<file path="config.mk">
export PLATFORM = ihp-sg13g2
export DESIGN_NAME = mul_div_unit
export DESIGN_NICKNAME = d
export VERILOG_FILES = /design/src/rtl/mul_div_unit.sv
export SDC_FILE = /design/constraint.sdc
export NUM_CORES = 1
export LEC_CHECK = 0
export ABC_AREA = 1
export BUFFER_PORTS_ARGS = -buffer_cell sg13g2_buf_2
export CORE_ASPECT_RATIO = 0.6
export CORE_MARGIN = 20
export CORE_UTILIZATION = 25
export CTS_CLUSTER_DIAMETER = 100
export DETAILED_ROUTE_END_ITERATION = 8
export PLACE_DENSITY_LB_ADDON = 0.12
export SLEW_MARGIN = 15
export SYNTH_ARGS = -nofsm -noshare
export SYNTH_HDL_FRONTEND = slang
export SYNTH_SLANG_ARGS = --single-unit
</file>
<file path="constraint.sdc">
create_clock -name clk -period 3.7 [get_ports clk]
set_clock_uncertainty 0.05 [all_clocks]
set_input_delay 0.37 -clock clk [delete_from_list [all_inputs] [get_ports clk]]
set_output_delay 0.37 -clock clk [all_outputs]
set_load 0.005 [all_outputs]
</file>
<file path="src/rtl/mul_div_unit.sv">
`default_nettype none
// ============================================================================
// Module      : mul_div_unit
// Description : Iterative HI/LO multiply/divide unit (shift-add multiply,
//               restoring divide, one bit per cycle) with mthi/mtlo moves.
// Revision    : 1.0 - initial release
// ============================================================================
module mul_div_unit #(
  parameter int WIDTH = 32
) (
  input  logic             clk,
  input  logic             reset,
  input  logic             start,
  input  logic [1:0]       op,
  input  logic [WIDTH-1:0] op_a,
  input  logic [WIDTH-1:0] op_b,
  input  logic             hi_wr_en,
  input  logic             lo_wr_en,
  input  logic [WIDTH-1:0] wr_data,
  output logic [WIDTH-1:0] hi,
  output logic [WIDTH-1:0] lo,
  output logic             busy,
  output logic             done,
  output logic             div_by_zero
);

  localparam int c_CNT_W = $clog2(WIDTH + 1);

  typedef enum logic [1:0] {
    S_IDLE = 2'd0,
    S_RUN  = 2'd1,
    S_FIX  = 2'd2,
    S_DONE = 2'd3
  } state_t;

  state_t r_state;
  state_t w_next;

  logic                 r_op_div;
  logic                 r_neg_q;
  logic                 r_neg_r;
  logic [WIDTH-1:0]     r_opnd;
  logic [2*WIDTH-1:0]   r_acc;
  logic [c_CNT_W-1:0]   r_cnt;
  logic [WIDTH-1:0]     r_hi;
  logic [WIDTH-1:0]     r_lo;
  logic                 r_busy;
  logic                 r_done;
  logic                 r_dbz;

  // Operand magnitudes for capture; op[0]=0 selects the signed variants
  logic             w_signed;
  logic             w_a_neg;
  logic             w_b_neg;
  logic [WIDTH-1:0] w_a_mag;
  logic [WIDTH-1:0] w_b_mag;
  logic             w_zero_div;

  assign w_signed   = ~op[0];
  assign w_a_neg    = w_signed & op_a[WIDTH-1];
  assign w_b_neg    = w_signed & op_b[WIDTH-1];
  assign w_a_mag    = w_a_neg ? (~op_a + 1'b1) : op_a;
  assign w_b_mag    = w_b_neg ? (~op_b + 1'b1) : op_b;
  assign w_zero_div = op[1] & (op_b == '0);

  // Multiply step: conditional add into the upper half, then shift right
  logic [WIDTH:0]     w_sum;
  logic [2*WIDTH-1:0] w_mul_next;

  assign w_sum      = {1'b0, r_acc[2*WIDTH-1:WIDTH]} + (r_acc[0] ? {1'b0, r_opnd} : '0);
  assign w_mul_next = {w_sum, r_acc[WIDTH-1:1]};

  // Divide step: upper half is the partial remainder, lower half shifts the
  // dividend out while quotient bits shift in
  logic [WIDTH:0]     w_trial;
  logic [WIDTH:0]     w_diff;
  logic               w_qbit;
  logic [WIDTH-1:0]   w_rem_next;
  logic [2*WIDTH-1:0] w_div_next;

  assign w_trial    = {r_acc[2*WIDTH-1:WIDTH], r_acc[WIDTH-1]};
  assign w_diff     = w_trial - {1'b0, r_opnd};
  assign w_qbit     = w_trial[WIDTH] | ~w_diff[WIDTH];
  assign w_rem_next = w_qbit ? w_diff[WIDTH-1:0] : w_trial[WIDTH-1:0];
  assign w_div_next = {w_rem_next, r_acc[WIDTH-2:0], w_qbit};

  logic [2*WIDTH-1:0] w_prod_fix;
  logic [WIDTH-1:0]   w_quo_fix;
  logic [WIDTH-1:0]   w_rem_fix;

  assign w_prod_fix = r_neg_q ? (~r_acc + 1'b1) : r_acc;
  assign w_quo_fix  = r_neg_q ? (~r_acc[WIDTH-1:0] + 1'b1) : r_acc[WIDTH-1:0];
  assign w_rem_fix  = r_neg_r ? (~r_acc[2*WIDTH-1:WIDTH] + 1'b1) : r_acc[2*WIDTH-1:WIDTH];

  always_ff @(posedge clk or posedge reset) begin
    if (reset) r_state <= S_IDLE;
    else       r_state <= w_next;
  end

  always_comb begin
    w_next = r_state;
    case (r_state)
      S_IDLE:  if (start) w_next = w_zero_div ? S_DONE : S_RUN;
      S_RUN:   if (r_cnt == '0) w_next = S_FIX;
      S_FIX:   w_next = S_IDLE;
      S_DONE:  w_next = S_IDLE;
      default: w_next = S_IDLE;
    endcase
  end

  always_ff @(posedge clk or posedge reset) begin
    if (reset) begin
      r_op_div <= 1'b0;
      r_neg_q  <= 1'b0;
      r_neg_r  <= 1'b0;
      r_opnd   <= '0;
      r_acc    <= '0;
      r_cnt    <= '0;
      r_hi     <= '0;
      r_lo     <= '0;
      r_busy   <= 1'b0;
      r_done   <= 1'b0;
      r_dbz    <= 1'b0;
    end else begin
      r_busy <= (w_next != S_IDLE);
      r_done <= (r_state == S_FIX) || (r_state == S_DONE);
      r_dbz  <= (r_state == S_DONE);
      case (r_state)
        S_IDLE: begin
          // Moves land even when start is accepted; completion overwrites them
          if (hi_wr_en) r_hi <= wr_data;
          if (lo_wr_en) r_lo <= wr_data;
          if (start) begin
            r_op_div <= op[1];
            r_neg_q  <= w_a_neg ^ w_b_neg;
            r_neg_r  <= w_a_neg;
            r_cnt    <= c_CNT_W'(WIDTH - 1);
            if (op[1]) begin
              r_opnd <= w_b_mag;
              r_acc  <= {{WIDTH{1'b0}}, w_a_mag};
            end else begin
              r_opnd <= w_a_mag;
              r_acc  <= {{WIDTH{1'b0}}, w_b_mag};
            end
          end
        end
        S_RUN: begin
          r_acc <= r_op_div ? w_div_next : w_mul_next;
          if (r_cnt != '0) r_cnt <= r_cnt - 1'b1;
        end
        S_FIX: begin
          if (r_op_div) begin
            r_hi <= w_rem_fix;
            r_lo <= w_quo_fix;
          end else begin
            r_hi <= w_prod_fix[2*WIDTH-1:WIDTH];
            r_lo <= w_prod_fix[WIDTH-1:0];
          end
        end
        default: ;
      endcase
    end
  end

  assign hi          = r_hi;
  assign lo          = r_lo;
  assign busy        = r_busy;
  assign done        = r_done;
  assign div_by_zero = r_dbz;

endmodule
`default_nettype wire

</file>
[Word-level counts from Yosys, hierarchy flattened]
Cells that the tools add are included.
Storage, ports and cells
  flip-flop bits (word level): 174
  input port bits: 103
  output and inout port bits: 67
Operators by class
  $add $sub $neg: 8
  eq/ne operators: 7
  muxes and demuxes: 25
  bitwise gates (word level): 12
  reduce and logical (&&, ||, !) cells: 14
Operators with widths (count)
  32-bit 2-to-1 mux: 12
  64-bit 2-to-1 mux: 3
  32-bit by 1-bit adder with 32-bit output (second input constant): 4
  32-bit inverter: 4
  32-bit case mux with 2 select lines: 2
  64-bit case mux with 2 select lines: 1
  64-bit by 1-bit adder with 64-bit output (second input constant): 1
  64-bit inverter: 1
  32-bit by 32-bit adder with 33-bit output: 1
  33-bit by 32-bit subtractor with 33-bit output: 1
  32-bit zero test: 1
  6-bit 2-to-1 mux: 2
  6-bit case mux with 2 select lines: 1
  2-bit inequality test (second input constant): 4
  2-bit AND reduction: 4
  6-bit zero test: 1
  2-bit 2-to-1 mux: 3
  2-bit case mux with 3 select lines: 1
  2-bit nonzero test: 3
  6-bit nonzero test: 1
  6-bit by 1-bit subtractor with 6-bit output (second input constant): 1
  2-bit == test (second input constant): 2
  1-bit bitwise AND: 3
  3-bit AND reduction: 1
  7 further kinds: 8

[Logic depth before layout (Yosys ltp)]
Gate-level depths: netlist of run 1.
  word-level depth: 6
  mapped depth: 47
  mapped depth without buffers: 45

[Least setup slack after synthesis of run 1]
OpenSTA, ideal clock, no wires.
  path kind: register to register
  start: reg r_acc[0]
  end: reg r_hi[29] (netlist: hi[29])
  setup time: 0.125 ns
  arrival time: 3.363 ns
  slack: 0.162 ns
  stages on the path, launching flop included: 48
  period minus slack after synthesis: 3.538 ns
  path through: dfrbpq_1 -> buf_8 -> nor2_2 -> nand3_1 -> nor2_2 -> nand2_2 -> nor2_2 -> nand3_1 -> nor2_2 -> nand2_2 -> nor2_2 -> nand2_2 -> nor2_2 -> inv_2 -> nor2_2 -> inv_2 -> nor2_2 -> inv_2 -> [12 not listed] -> nor2_2 -> nand2_2 -> nor2_2 -> inv_2 -> nor2_2 -> nand3_1 -> nand2_2 -> nand3_1 -> buf_4 -> a21oi_2 -> inv_2 -> nor2_2 -> nand4_1 -> nand2_2 -> o21ai_1 -> nand2b_1 -> nand3_1 -> nand3_1
On the way
  longest elaborated chain between the ends: 5
RTL lines
  from (decl): RTL line 43  | logic [2*WIDTH-1:0] r_acc;
  from (signal assigned): RTL line 140  | r_acc <= {{WIDTH{1'b0}}, w_a_mag};
  from (signal assigned): RTL line 143  | r_acc <= {{WIDTH{1'b0}}, w_b_mag};
  from (signal assigned): RTL line 148  | r_acc <= r_op_div ? w_div_next : w_mul_next;
  64-bit inverter: RTL line 91  | assign w_prod_fix = r_neg_q ? (~r_acc + 1'b1) : r_acc;
  64-bit by 1-bit adder with 64-bit output: RTL line 91
  64-bit 2-to-1 mux: RTL line 91
  32-bit 2-to-1 mux: RTL line 152  | if (r_op_div) begin
  32-bit case mux with 2 select lines: RTL line 128  | case (r_state)
  to (signal assigned): RTL line 131  | if (hi_wr_en) r_hi <= wr_data;
  to (signal assigned): RTL line 153  | r_hi <= w_rem_fix;
  to (signal assigned): RTL line 156  | r_hi <= w_prod_fix[2*WIDTH-1:WIDTH];
  to (decl): RTL line 45  | logic [WIDTH-1:0] r_hi;
Every way passes these cells.
A chain may end at the register's enable or synchronous reset.

[Worst setup path after layout of run 1]
  start: reg r_acc[1]
  end: reg r_hi[22] (netlist: hi[22])
Same word-level chain as after synthesis.

==> results.md, run 1 <==
Synthesis:
- The biggest area contributor in the post-synthesis netlist is dfrbpq_1.
- The average cell area after synthesis is approximately 12 um^2.
- The total nets after synthesis is approximately 2300.
- In this run, distinct cell masters in the synthesized netlist total 30.
- Yosys attributes the largest share of cell area to dfrbpq_1 33%, nand2_1 12%, o21ai_1 8.2%, a21oi_1 7.7%, nand3_1 6.4%.
- For this run, the number of Yosys warnings is 1.
- The cell area that synthesis handed to floorplanning was between 20000 and 30000 um^2.
- The area share of the leading cell type in the synthesized netlist is between 30 and 40%.
- In the synthesized netlist, the number of instances is around 2200.
- In this run, synthesis produced a sequential element count of 174.
- Sequential elements use roughly 33% of the synthesized area.

Die:
- Across the placement rows, the number of tap cells is 0.
- The die covers roughly 130000 um^2.
- Once the floorplan was initialized, standard cells occupied between 20 and 30% of the core.
- The height of the die is 289 um.
- The number of ports placed on the die boundary is 170.
- In this run the standard cell core region covers a little over 100000 um^2.
- In this run the core area contains 65 standard-cell rows.
- The die is ~450 um wide.

Clock tree:
- Hold repair after CTS inserted 0 buffers.
- In this run the number of H-tree levels came out at 5.
- Clock tree synthesis inserted a total of 49 buffers.
- The clock slew at the register clock pins of the worst setup and hold paths is roughly 30 ps.
- The clock root buffer is buf_16.
- The CTS tree is built.
- The buffer depth of the longest clock path is 3.
- Clock latency on the worst-skew pair, taken at its later pin, is around 300 ps.
- The total clock sinks is around 170.

Cells and area:
- The growth of design area from synthesis to finish is 26.4%.
- Once layout is done, the placed cells without fillers occupy ~33000 um^2.
- The net count of the finished layout is between 2000 and 3000.
- The proportion of layout cells with a drive suffix above 1 is between 15 and 20%.
- The antenna cell count is 0.

Placed design:
- The placed instances occupy a cell area of between 20000 and 30000 um^2.
- The worst-case setup slack after placement is -375 ps.
- Detailed placement ended at an HPWL of approximately 78 mm.
- The routability congestion estimate from global placement is 0.504.
- The number of port buffers is between 150 and 200.

Drt:
- The total vias in the final route is 16300.
- In this run the remaining antenna-violating nets after routing total 0.
- Using the TritonRoute via totals, the vias-per-cell ratio works out to slightly above 6.
- For this block, the initial DRC count from the detailed router was between 600 and 700.
- The final routed wire length divided by cell count is approximately 34 um.
- After detailed routing, the number of remaining DRC violations is 0.
- Before antenna repair, the detailed router went through 4 iterations.
- Wires add up to 92.7 mm.

Worst hold path:
- The worst hold path belongs to the class reg -> reg.

GRT:
- The first-pass GRT wire length is 132 mm.
- Global routing used between 8 and 9% of the available tracks across all layers.
- The initial antenna violation count is 0.
- Global routing consumed, on the Metal2 layer, between 10% and 20% of the routing resources.
- The maximum number of pins on one net before global-route repair is 17.
- The Metal3 global-route usage is 17.8%.
- The highest-utilization routing layer at the global route stage is Metal3.
- The via count of the first global-routing pass is ~17000.
- The fraction of Metal4 tracks used by global routing is less than 1%.
- For this run the aggregate overflow at the end of global routing stands at 0.

Critical path:
- The flop-to-flop setup slack is -50 ps.
- Counting stages on the worst path, the most repeated cell is nor2_2.
- At the worst endpoint, the arrival time is 3860 ps.
- In this design, the stage delay of the slowest critical-path cell is approximately 180 ps.
- STA puts the critical path data required time at 3820 ps.
- The worst setup path category is reg -> reg.
- The category of the worst setup path capture point is a register.
- The library cell contributing the largest single delay on the critical path is dfrbpq_1.
- The worst setup path is launched from a register.
- Along the worst path, the maximum fanout reaches 3.

Timing:
- The total count of hold-check failures in the final report is 0.
- Setup repair after global routing could not meet its margin everywhere.
- The pin slew with the least headroom to its limit is 587 ps.
- The max-slew violation count is 0.
- The routed design could run at a clock period as short as around 3700 ps.
- Adding up every negative setup slack in the final design gives -84.3 ps.
- The post-route clock period utilization is 101%.
- Timing would allow up to approximately 270 MHz.
- Setup violations remaining at the end of the flow were counted as 4.
- After layout, the worst setup slack is -45.6 ps.
- The number of max-fanout violations in the final report is 1.
- The relative slew slack is 76.6%.

Power:
- The overall power of the completed layout is around 14 mW.
- The power per standard cell area is between 400 and 500 nW/um^2.
- For this design the static power due to leakage is 4450 nW.
- The maximum ir drop on the vdd rail is 23000 uV.

Flow run:
- The number of max-cap violations is 0.

Status:
- The run finished, with violations left.
- The checks that failed: fanout limit, setup timing.
==> flip-flops by register name, indices dropped and copies added (netlist names) <==
signal	flops
busy	1
div_by_zero	1
done	1
hi	32
lo	32
r_acc	64
r_cnt	6
r_neg_q	1
r_neg_r	1
r_op_div	1
r_opnd	32
r_state	2
==> cell usage in the layout (no fill, tap or decap), types with 2 or more instances in the layout <==
cell type	netlist	layout
or2_1	4	4
a21oi_1	218	191
nand4_1	4	4
a22oi_1	89	89
buf_8	1	13
nand3_1	183	183
nor3_2	1	11
xnor2_1	70	70
inv_2	12	18
a21o_1	3	3
o21ai_1	232	232
nor2_2	18	25
a21oi_2	5	32
nor2_1	134	127
nand2_1	409	360
buf_16	0	55
nor2b_1	76	73
buf_2	5	184
inv_1	188	192
or3_1	2	2
xor2_1	30	30
a221oi_1	2	2
dfrbpq_2	0	8
nor3_1	52	42
nand2_2	12	61
inv_4	0	4
nand3b_1	34	34
buf_1	167	418
nand2b_1	42	41
dfrbpq_1	174	166
buf_4	3	4
nor4_1	10	10
nor2b_2	0	3
==> critical path: cells and delay by family, from the launching register on <==
family	cells	cell delay, ps
AO/OA/AOI/OAI	5	420
buffers and inverters	10	600
flip-flops	1	180
AND/OR/NAND/NOR	32	2350
==> synth_stat cells, drive strengths merged <==
library cell,count
a21o,3
a21oi,223
a221oi,2
a22oi,89
and2,1
buf,176
dfrbpq,174
inv,200
nand2,421
nand2b,42
nand3,183
nand3b,34
nand4,4
nor2,152
nor2b,76
nor3,53
nor4,10
o21ai,232
or2,4
or3,2
xnor2,70
xor2,30
==> stage by stage <==
| step | hold WS [ps] | cells | utilization [%] |
|---|---|---|---|
| final | 228 | 2693 | 32.0 |
| after CTS | 212 | 2652 | 31.0 |
| after global routing | 251 | 2693 | 32.0 |
| after detailed placement | 221 | 2538 | 28.3 |
| after global placement | 221 | 2538 | 28.3 |
| after floorplan | 163 | 2181 | - |
==> layout make-up <==
type | instances | area (um^2)
fillers | 7052 | 69100
multi-input cells | 1631 | 15200
flip-flops and latches | 174 | 8540
repair buffers | 625 | 5340
clock buffers | 49 | 2220
inverters | 200 | 1140
clock inverters | 14 | 76.2
==> power by group <==
group          internal (mW)  total (mW)  switching (mW)
clock                   1.93        2.76           0.824
sequential              3.87        4.58           0.714
combinational           2.93        7.11            4.18
total                   8.73        14.5            5.72
==> final timing paths <==
path                                      start                endpoint  depth (start not counted)
max                        r_acc[1]$_DFFE_PP0P_      hi[22]$_DFFE_PP0P_                         47
max in group asynchronous                 reset  r_opnd[10]$_DFFE_PP0P_                          6
max reg2reg                r_acc[1]$_DFFE_PP0P_      hi[22]$_DFFE_PP0P_                         47
min                        r_cnt[5]$_DFFE_PP0P_    r_cnt[5]$_DFFE_PP0P_                          2
min reg2reg                r_cnt[5]$_DFFE_PP0P_    r_cnt[5]$_DFFE_PP0P_                          2
min in group asynchronous                 reset   r_acc[22]$_DFFE_PP0P_                          2
==> per-layer routing <==
metal / routed length (um) / part of all wire (%) / vias to the layer above
Metal1: - / - / 8376
Metal2: 40500 / 44 / 7635
Metal3: 50300 / 54 / 254
Metal4: 1900 / 2.1 / 2
Metal5: 12 / 0.013 / -
==> logic make-up after synthesis <==
group / count (synthesis) / share of synthesized area, %
AO/OA/AOI/OAI: 549 / 20.2
XOR/XNOR: 100 / 5.64
buffers and inverters: 376 / 9.46
flip-flops: 174 / 33.1
AND/OR/NAND/NOR: 982 / 31.6
==> timing repair <==
| action | in CTS | in global routing |
|---|---|---|
| setup buffers | 51 | 54 |
| pin swaps | 3 | 44 |
| setup endpoints to repair | 7 | 67 |
| resized for setup | 5 | 150 |
(Power assumes the default switching activity.)
==> run 2: changes to the inputs <==
--- a/config.mk
+++ b/config.mk
@@ -12,8 +12,9 @@
 export CORE_UTILIZATION = 25
 export CTS_CLUSTER_DIAMETER = 100
 export DETAILED_ROUTE_END_ITERATION = 8
-export PLACE_DENSITY_LB_ADDON = 0.12
-export SLEW_MARGIN = 15
+export GPL_TIMING_DRIVEN = 0
+export PLACE_DENSITY = 0.44
+export SLEW_MARGIN = 25
 export SYNTH_ARGS = -nofsm -noshare
 export SYNTH_HDL_FRONTEND = slang
 export SYNTH_SLANG_ARGS = --single-unit
==> run 2 against run 1 <==
The flow still finishes with violations (fanout limit, setup timing); critical path depth down 1; critical endpoint is now hi[23]$_DFFE_PP0P_; setup slack worse by 370 ps; combinational power up 31%; wire length rose by 15%; design area grew 6.3%; first-iteration DRC count rose by 71%; highest routed layer unchanged.
==> results.md, run 2 (synthesis gave the netlist of run 1 again) <==
Worst hold path:
- The end point of the worst hold path is done$_DFF_PP0_ (was r_cnt[5]$_DFFE_PP0P_).
- The source of the worst hold timing path is r_state[1]$_DFF_PP0_ (was r_cnt[5]$_DFFE_PP0P_).
- The worst hold path cell count is 0 (was 2).
- The path class of the lowest-slack min-delay path is reg -> reg (unchanged).

GRT:
- The Metal2 capacity usage during global routing is 20.3% (was 17.6%).
- The fraction of Metal4 tracks used by global routing is 0.396% (was 0.241%).
- The total congestion overflow after global routing was 0 (unchanged).
- The highest-utilization routing layer at the global route stage was Metal2 (was Metal3).
- The via count of the first global-routing pass is 18300 (was 17200).
- The first-pass GRT wire length is 149 mm (was 132 mm).
- The combined global-route utilization of all metal layers was 10.3% (was 8.95%).
- The initial antenna violation count is 0 (unchanged).
- The maximum number of pins on one net before global-route repair is 17 (unchanged).
- The Metal3 global-route usage is 19.8% (was 17.8%).

Die:
- The die footprint was 131000 um^2 (unchanged).
- The tap cell count is 0 (unchanged).
- The effective utilization at floorplan is 25.3% (unchanged).
- The row count came to 65 (unchanged).
- The die outline width is 454 um (unchanged).
- The number of ports placed on the die boundary came to 170 (unchanged).
- The height of the die is 289 um (unchanged).
- The core outline area was 102000 um^2 (unchanged).

Drt:
- The final wirelength is 107 mm (was 92.7 mm).
- The amount of wire on Metal3 after detailed routing came to 55.7 mm (was 50.3 mm).
- The post-route DRC violation count is 0 (unchanged).
- The Metal2 layer wirelength in the final routing is 44.6 mm (was 40.5 mm).
- The number of DRC markers in iteration 0 is 1171 (was 686).
- The routed length on Metal4 is 4.63 mm (was 1.90 mm).
- The antenna violation net count after detailed routing is 0 (unchanged).
- The total vias in the final route was 18100 (was 16300).
- The final routed wire length divided by cell count is 36.8 um (was 34.4 um).
- The average via count per standard cell was 6.20 (was 6.04).
- The count of TritonRoute iterations in the first routing pass is 5 (was 4).

Timing:
- The relative slew slack is 83.9% (was 76.6%).
- The post-route clock period utilization was 111% (was 101%).
- The total count of hold-check failures in the final report came to 0 (unchanged).
- The setup TNS is -16990 ps (was -84.3 ps).
- The max-slew violation count is 0 (unchanged).
- The number of max-fanout violations in the final report is 1 (unchanged).
- Setup repair after global routing missed its margin: yes (unchanged).
- The worst path setup slack after routing is -420 ps (was -45.6 ps).
- The pin slew with the least headroom to its limit came to 404 ps (was 587 ps).
- The hold slack was 214 ps (was 228 ps).
- The top achievable clock speed is 243 MHz (was 267 MHz).
- The shortest period the worst path allows came to 4120 ps (was 3750 ps).
- The setup violation total in the final timing report came to 59 (was 4).

Cells and area:
- The proportion of layout cells with a drive suffix above 1 was 16.5% (was 15.6%).
- The leading cell type in the layout, fill and taps excluded is buf_1 (unchanged).
- The antenna cell count is 0 (unchanged).
- The number of nets in the final layout is 3001 (was 2784).
- The number of flip-flops under the largest register name is 64 (unchanged).
- The growth of design area from synthesis to finish was 34.4% (was 26.4%).
- The largest register by flop count is r_acc (unchanged).
- The count of placed standard cells in the final layout, fillers left out is 2910 (was 2693).
- The post-layout instance area came to 34600 um^2 (was 32500 um^2).
- Commonest cells after routing, fill and taps aside: 621 x buf_1, 355 x nand2_1, 232 x o21ai_1 (was 418 x buf_1, 360 x nand2_1, 232 x o21ai_1).

Clock tree:
- The clock slew at the register clock pins of the worst setup and hold paths came to 20 ps (was 30 ps).
- The clock root buffer is buf_16 (unchanged).
- The total clock sinks is 174 (unchanged).
- The latest clock arrival within the worst-skew pair is 310 ps (was 300 ps).
- The hold buffer count at CTS is 0 (unchanged).
- The CTS buffer count is 49 (unchanged).
- The number of levels in the clock H-tree is 5 (unchanged).
- The CTS tree was built (unchanged).
- The buffer depth of the longest clock path is 3 (unchanged).

Critical path:
- The flop-to-flop setup slack is -420 ps (was -50 ps).
- The critical register-to-register path endpoint is hi[23]$_DFFE_PP0P_ (was hi[22]$_DFFE_PP0P_).
- The critical path startpoint category was a register (unchanged).
- The cell type with the highest occurrence count on the critical path is nor2_2 (unchanged).
- The maximum fanout count along the critical path is 4 (was 3).
- The delay of the slowest cell on the worst path is 200 ps (was 180 ps).
- The category of the worst setup path capture point is a register (unchanged).
- The signal arrival time at the worst endpoint is 4240 ps (was 3860 ps).
- The library cell contributing the largest single delay on the critical path is dfrbpq_2 (was dfrbpq_1).
- The depth of the most critical reg-to-reg path was 46 (was 47).
- The source of the worst register-to-register timing path is r_acc[0]$_DFFE_PP0P_ (was r_acc[1]$_DFFE_PP0P_).
- The worst endpoint required time is 3820 ps (about the same).
- The worst setup path category is reg -> reg (unchanged).

Status:
- Run status: finished, violations left (unchanged).
- Failing checks: fanout limit, setup timing (unchanged).

Flow run:
- The number of max-cap violations is 0 (unchanged).

Power:
- The maximum ir drop on the vdd rail was 11300 uV (was 23000 uV).
- The static leakage power is 4360 nW (was 4450 nW).
- The overall power of the completed layout is 16.3 mW (was 14.5 mW).
- The power per standard cell area came to 471 nW/um^2 (was 444 nW/um^2).

Placed design:
- The routability congestion estimate from global placement is 0.507 (was 0.504).
- The instance count after placement with tap cells included is 2487 (was 2538).
- The placed standard-cell area is 28300 um^2 (was 28800 um^2).
- The placed wire-length estimate after detailed placement is 85.8 mm (was 77.6 mm).
- The number of port buffers is 168 (was 169).
[run 2: worst max-delay path by stage]
stage	start	to
floorplan	reset	busy$_DFF_PP0_
global placement	reset	r_acc[51]$_DFFE_PP0P_
detailed placement	r_acc[32]$_DFFE_PP0P_	r_acc[43]$_DFFE_PP0P_
CTS	r_acc[0]$_DFFE_PP0P_	hi[22]$_DFFE_PP0P_
global route	r_acc[0]$_DFFE_PP0P_	hi[30]$_DFFE_PP0P_
finish	r_acc[0]$_DFFE_PP0P_	hi[23]$_DFFE_PP0P_
[run 2: power by group]
| part | internal [mW] | total (mW) | switching [mW] |
|---|---|---|---|
| clock network | 1.93 | 2.77 | 0.837 |
| logic | 3.83 | 9.30 | 5.48 |
| registers | 3.86 | 4.23 | 0.371 |
[run 2: metal layers]
| layer | vias up | part of all wire (%) |
|---|---|---|
| Metal4 | 66 | 4.3 |
| Metal5 | - | 1.9 |
| Metal2 | 8431 | 42 |
| Metal1 | 8813 | - |
| Metal3 | 741 | 52 |
[run 2: metrics by stage]
stage / utilization (%) / setup WS, ps
floorplan: - / 115
global placement: 26.8 / -1830
detailed placement: 27.8 / -1030
CTS: 32.6 / -377
global route: 34.0 / -706
finish: 34.0 / -420
[run 2: what timing repair did]
action                                  in CTS  in global routing
endpoints found under the hold margin        0                  0
resized for setup                           66                191
endpoints found under the setup margin      70                 79
setup buffers                              317                145
pin swaps                                   12                 90
[run 2: critical path: cells and delay by family, from the launching register on]
family	cells	cell delay [ps]
DFF	1	200
and+or+nand+nor	35	3100
AOI/OAI and AO/OA	1	80
buffers and inverters	10	540
[run 2: area by class of cell]
class	count	area, um^2
plain buffers	165	1380
clock buffers	49	2220
clock inverters	14	76.2
fillers	6926	67100
inverters	200	1190
multi-input cells	1631	15400
flip-flops and latches	174	8540
repair buffers	677	5820
==> run 3: changes to the inputs <==
==> constraint.sdc (replaced) <==
create_clock -name clk -period 3.7 [get_ports clk]
set_clock_uncertainty 0.05 [all_clocks]
set_input_delay 0.555 -clock clk [delete_from_list [all_inputs] [get_ports clk]]
set_output_delay 0.555 -clock clk [all_outputs]
set_load 0.005 [all_outputs]
==> run 3 against run 2 <==
The run still ends with fanout limit, setup timing unresolved; total power is 0.96% lower; sequential cell count is the same; sequential power about the same; design area decreased by 0.17%; global-route usage is essentially flat; critical path type unchanged; highest routed layer unchanged; final cell count decreased by 0.41%; count of clock-buffer cells in the layout unchanged; largest cell class unchanged; critical path depth up 4; first-iteration DRC count is 7.7% lower; wire length up 0.39%; sequential share of layout area barely moved; critical endpoint is now r_acc[52]$_DFFE_PP0P_.
==> results.md, run 3 (synthesis gave the netlist of run 1 again) <==
Die:
- The die outline width was 454 um (unchanged).
- The core outline area is 102000 um^2 (unchanged).
- The tap cell count was 0 (unchanged).
- The number of ports placed on the die boundary is 170 (unchanged).
- The die footprint is 131000 um^2 (unchanged).
- The effective utilization at floorplan is 25.3% (unchanged).
- The row count was 65 (unchanged).
- The height of the die was 289 um (unchanged).

Cells and area:
- The leading cell type in the layout, fill and taps excluded is buf_1 (unchanged).
- The number of nets in the final layout is 2989 (was 3001).
- The proportion of layout cells with a drive suffix above 1 is 16.5% (about the same).
- The growth of design area from synthesis to finish was 34.2% (was 34.4%).
- The antenna cell count is 0 (unchanged).
- The number of filler instances in the final layout is 6935 (was 6926).
- The number of flip-flops under the largest register name is 64 (unchanged).
- The largest register by flop count is r_acc (unchanged).
- Commonest cells after routing, fill and taps aside: 614 x buf_1, 357 x nand2_1, 232 x o21ai_1 (was 621 x buf_1, 355 x nand2_1, 232 x o21ai_1).

Placed design:
- The number of port buffers was 168 (unchanged).
- The placed wire-length estimate after detailed placement came to 86.1 mm (was 85.8 mm).
- The routability congestion estimate from global placement is 0.511 (was 0.507).
- The worst-case setup slack after placement is -1090 ps (was -1030 ps).

Critical path:
- The critical path startpoint category is a register (unchanged).
- The delay of the slowest cell on the worst path is 210 ps (was 200 ps).
- The critical register-to-register path endpoint is r_acc[52]$_DFFE_PP0P_ (was hi[23]$_DFFE_PP0P_).
- The flop-to-flop setup slack is -450 ps (was -420 ps).
- The worst setup path category is reg -> reg (unchanged).
- The signal arrival time at the worst endpoint was 4270 ps (was 4240 ps).
- The source of the worst register-to-register timing path is r_acc[32]$_DFFE_PP0P_ (was r_acc[0]$_DFFE_PP0P_).
- The worst endpoint required time is 3820 ps (about the same).
- The depth of the most critical reg-to-reg path is 50 (was 46).
- The category of the worst setup path capture point is a register (unchanged).
- The maximum fanout count along the critical path is 3 (was 4).
- The library cell contributing the largest single delay on the critical path is dfrbpq_2 (unchanged).
- The cell type with the highest occurrence count on the critical path was buf_1 (was nor2_2).

Power:
- The overall power of the completed layout was 16.2 mW (was 16.3 mW).
- The power per standard cell area is 468 nW/um^2 (was 471 nW/um^2).
- The static leakage power is 4360 nW (about the same).
- The maximum ir drop on the vdd rail came to 16700 uV (was 11300 uV).

Clock tree:
- The total clock sinks was 174 (unchanged).
- The number of levels in the clock H-tree is 5 (unchanged).
- The CTS buffer count is 49 (unchanged).
- The buffer depth of the longest clock path is 3 (unchanged).
- The clock slew at the register clock pins of the worst setup and hold paths is 30 ps (was 20 ps).
- The latest clock arrival within the worst-skew pair is 310 ps (about the same).
- The CTS tree is built (unchanged).
- The hold buffer count at CTS came to 0 (unchanged).
- The clock root buffer is buf_16 (unchanged).

Drt:
- The number of DRC markers in iteration 0 came to 1081 (was 1171).
- The average via count per standard cell is 6.23 (was 6.20).
- The final wirelength came to 107 mm (about the same).
- The final routed wire length divided by cell count came to 37.1 um (was 36.8 um).
- The total vias in the final route is 18100 (about the same).
- The post-route DRC violation count came to 0 (unchanged).
- The count of TritonRoute iterations in the first routing pass was 5 (unchanged).
- The antenna violation net count after detailed routing is 0 (unchanged).

Worst hold path:
- The path class of the lowest-slack min-delay path is reg -> reg (unchanged).
- The end point of the worst hold path is done$_DFF_PP0_ (unchanged).
- The source of the worst hold timing path is r_state[1]$_DFF_PP0_ (unchanged).
- The worst hold path cell count is 0 (unchanged).

Timing:
- The shortest period the worst path allows came to 4150 ps (was 4120 ps).
- The max-slew violation count came to 0 (unchanged).
- The pin slew with the least headroom to its limit is 424 ps (was 404 ps).
- The hold slack is 202 ps (was 214 ps).
- The total count of hold-check failures in the final report was 0 (unchanged).
- The post-route clock period utilization is 112% (was 111%).
- The relative slew slack came to 83.1% (was 83.9%).
- The number of max-fanout violations in the final report is 1 (unchanged).
- The setup violation total in the final timing report was 61 (was 59).
- The top achievable clock speed came to 241 MHz (was 243 MHz).
- The worst path setup slack after routing was -452 ps (was -420 ps).
- Setup repair after global routing missed its margin: yes (unchanged).

Flow run:
- The number of max-cap violations is 0 (unchanged).

Status:
- Run status: finished, violations left (unchanged).
- Failing checks: fanout limit, setup timing (unchanged).

GRT:
- The combined global-route utilization of all metal layers is 10.2% (was 10.3%).
- The maximum number of pins on one net before global-route repair is 17 (unchanged).
- The via count of the first global-routing pass is 18100 (was 18300).
- The total congestion overflow after global routing was 0 (unchanged).
- The first-pass GRT wire length is 149 mm (about the same).
- The initial antenna violation count is 0 (unchanged).
==> run 3: timing repair <==
item | in CTS | in global routing
pin swaps | 17 | 93
resized for setup | 88 | 172
setup endpoints to repair | 76 | 79
setup buffers | 235 | 180
==> run 3: routing by layer <==
metal / wire [um] / vias to the layer above / global-route usage (%)
Metal5: 1620 / - / 0.528
Metal4: 4870 / 46 / 0.764
Metal1: - / 8798 / -
Metal3: 56300 / 735 / 19.8
Metal2: 44600 / 8478 / 19.8
==> run 3: final cells by class <==
cell class                      count  area (um^2)  share of cell area [%]
Clock inverter                     14         76.2                   0.221
Sequential cell                   174         8540                    24.7
Timing Repair Buffer              664         5720                    16.6
Inverter                          200         1220                    3.53
Buffer                            166         1410                    4.09
Multi-Input combinational cell   1631        15400                    44.4
Clock buffer                       49         2220                    6.43
==> run 3: power breakdown <==
part           internal [mW]  switching [mW]
Clock                   1.93           0.841
Combinational           3.70            5.44
Sequential              3.86           0.377
Total                   9.50            6.65
==> run 3: worst max-delay path by stage <==
stage	endpoint	depth (start not counted)	start	slack, ps
after floorplan	hi[29]$_DFFE_PP0P_	47	r_acc[0]$_DFFE_PP0P_	160
after global placement	r_acc[31]$_DFFE_PP0P_	33	op_b[0]	-880
after detailed placement	r_acc[43]$_DFFE_PP0P_	44	r_acc[32]$_DFFE_PP0P_	-1090
after CTS	hi[22]$_DFFE_PP0P_	47	r_acc[0]$_DFFE_PP0P_	-430
after global routing	hi[30]$_DFFE_PP0P_	48	r_acc[0]$_DFFE_PP0P_	-690
final	r_acc[52]$_DFFE_PP0P_	50	r_acc[32]$_DFFE_PP0P_	-450
==> run 3: critical path: cells and delay by family (launching register included) <==
kind	cells	cell delay, ps
compound gates	5	310
buf+inv	24	1700
flops	1	210
simple gates	21	1790
==> run 3: per-stage QoR <==
stage          utilization (%)  TNS [ps]  std cells  area [um^2]
2_1_floorplan                -         0       2181        25700
3_3_place_gp              26.8    -36410       2349        27300
3_5_place_dp              27.8    -47180       2488        28300
4_1_cts                   32.1     -8370       2779        32600
5_1_grt                   34.0    -25790       2898        34500
6_report                  34.0    -11450       2898        34500
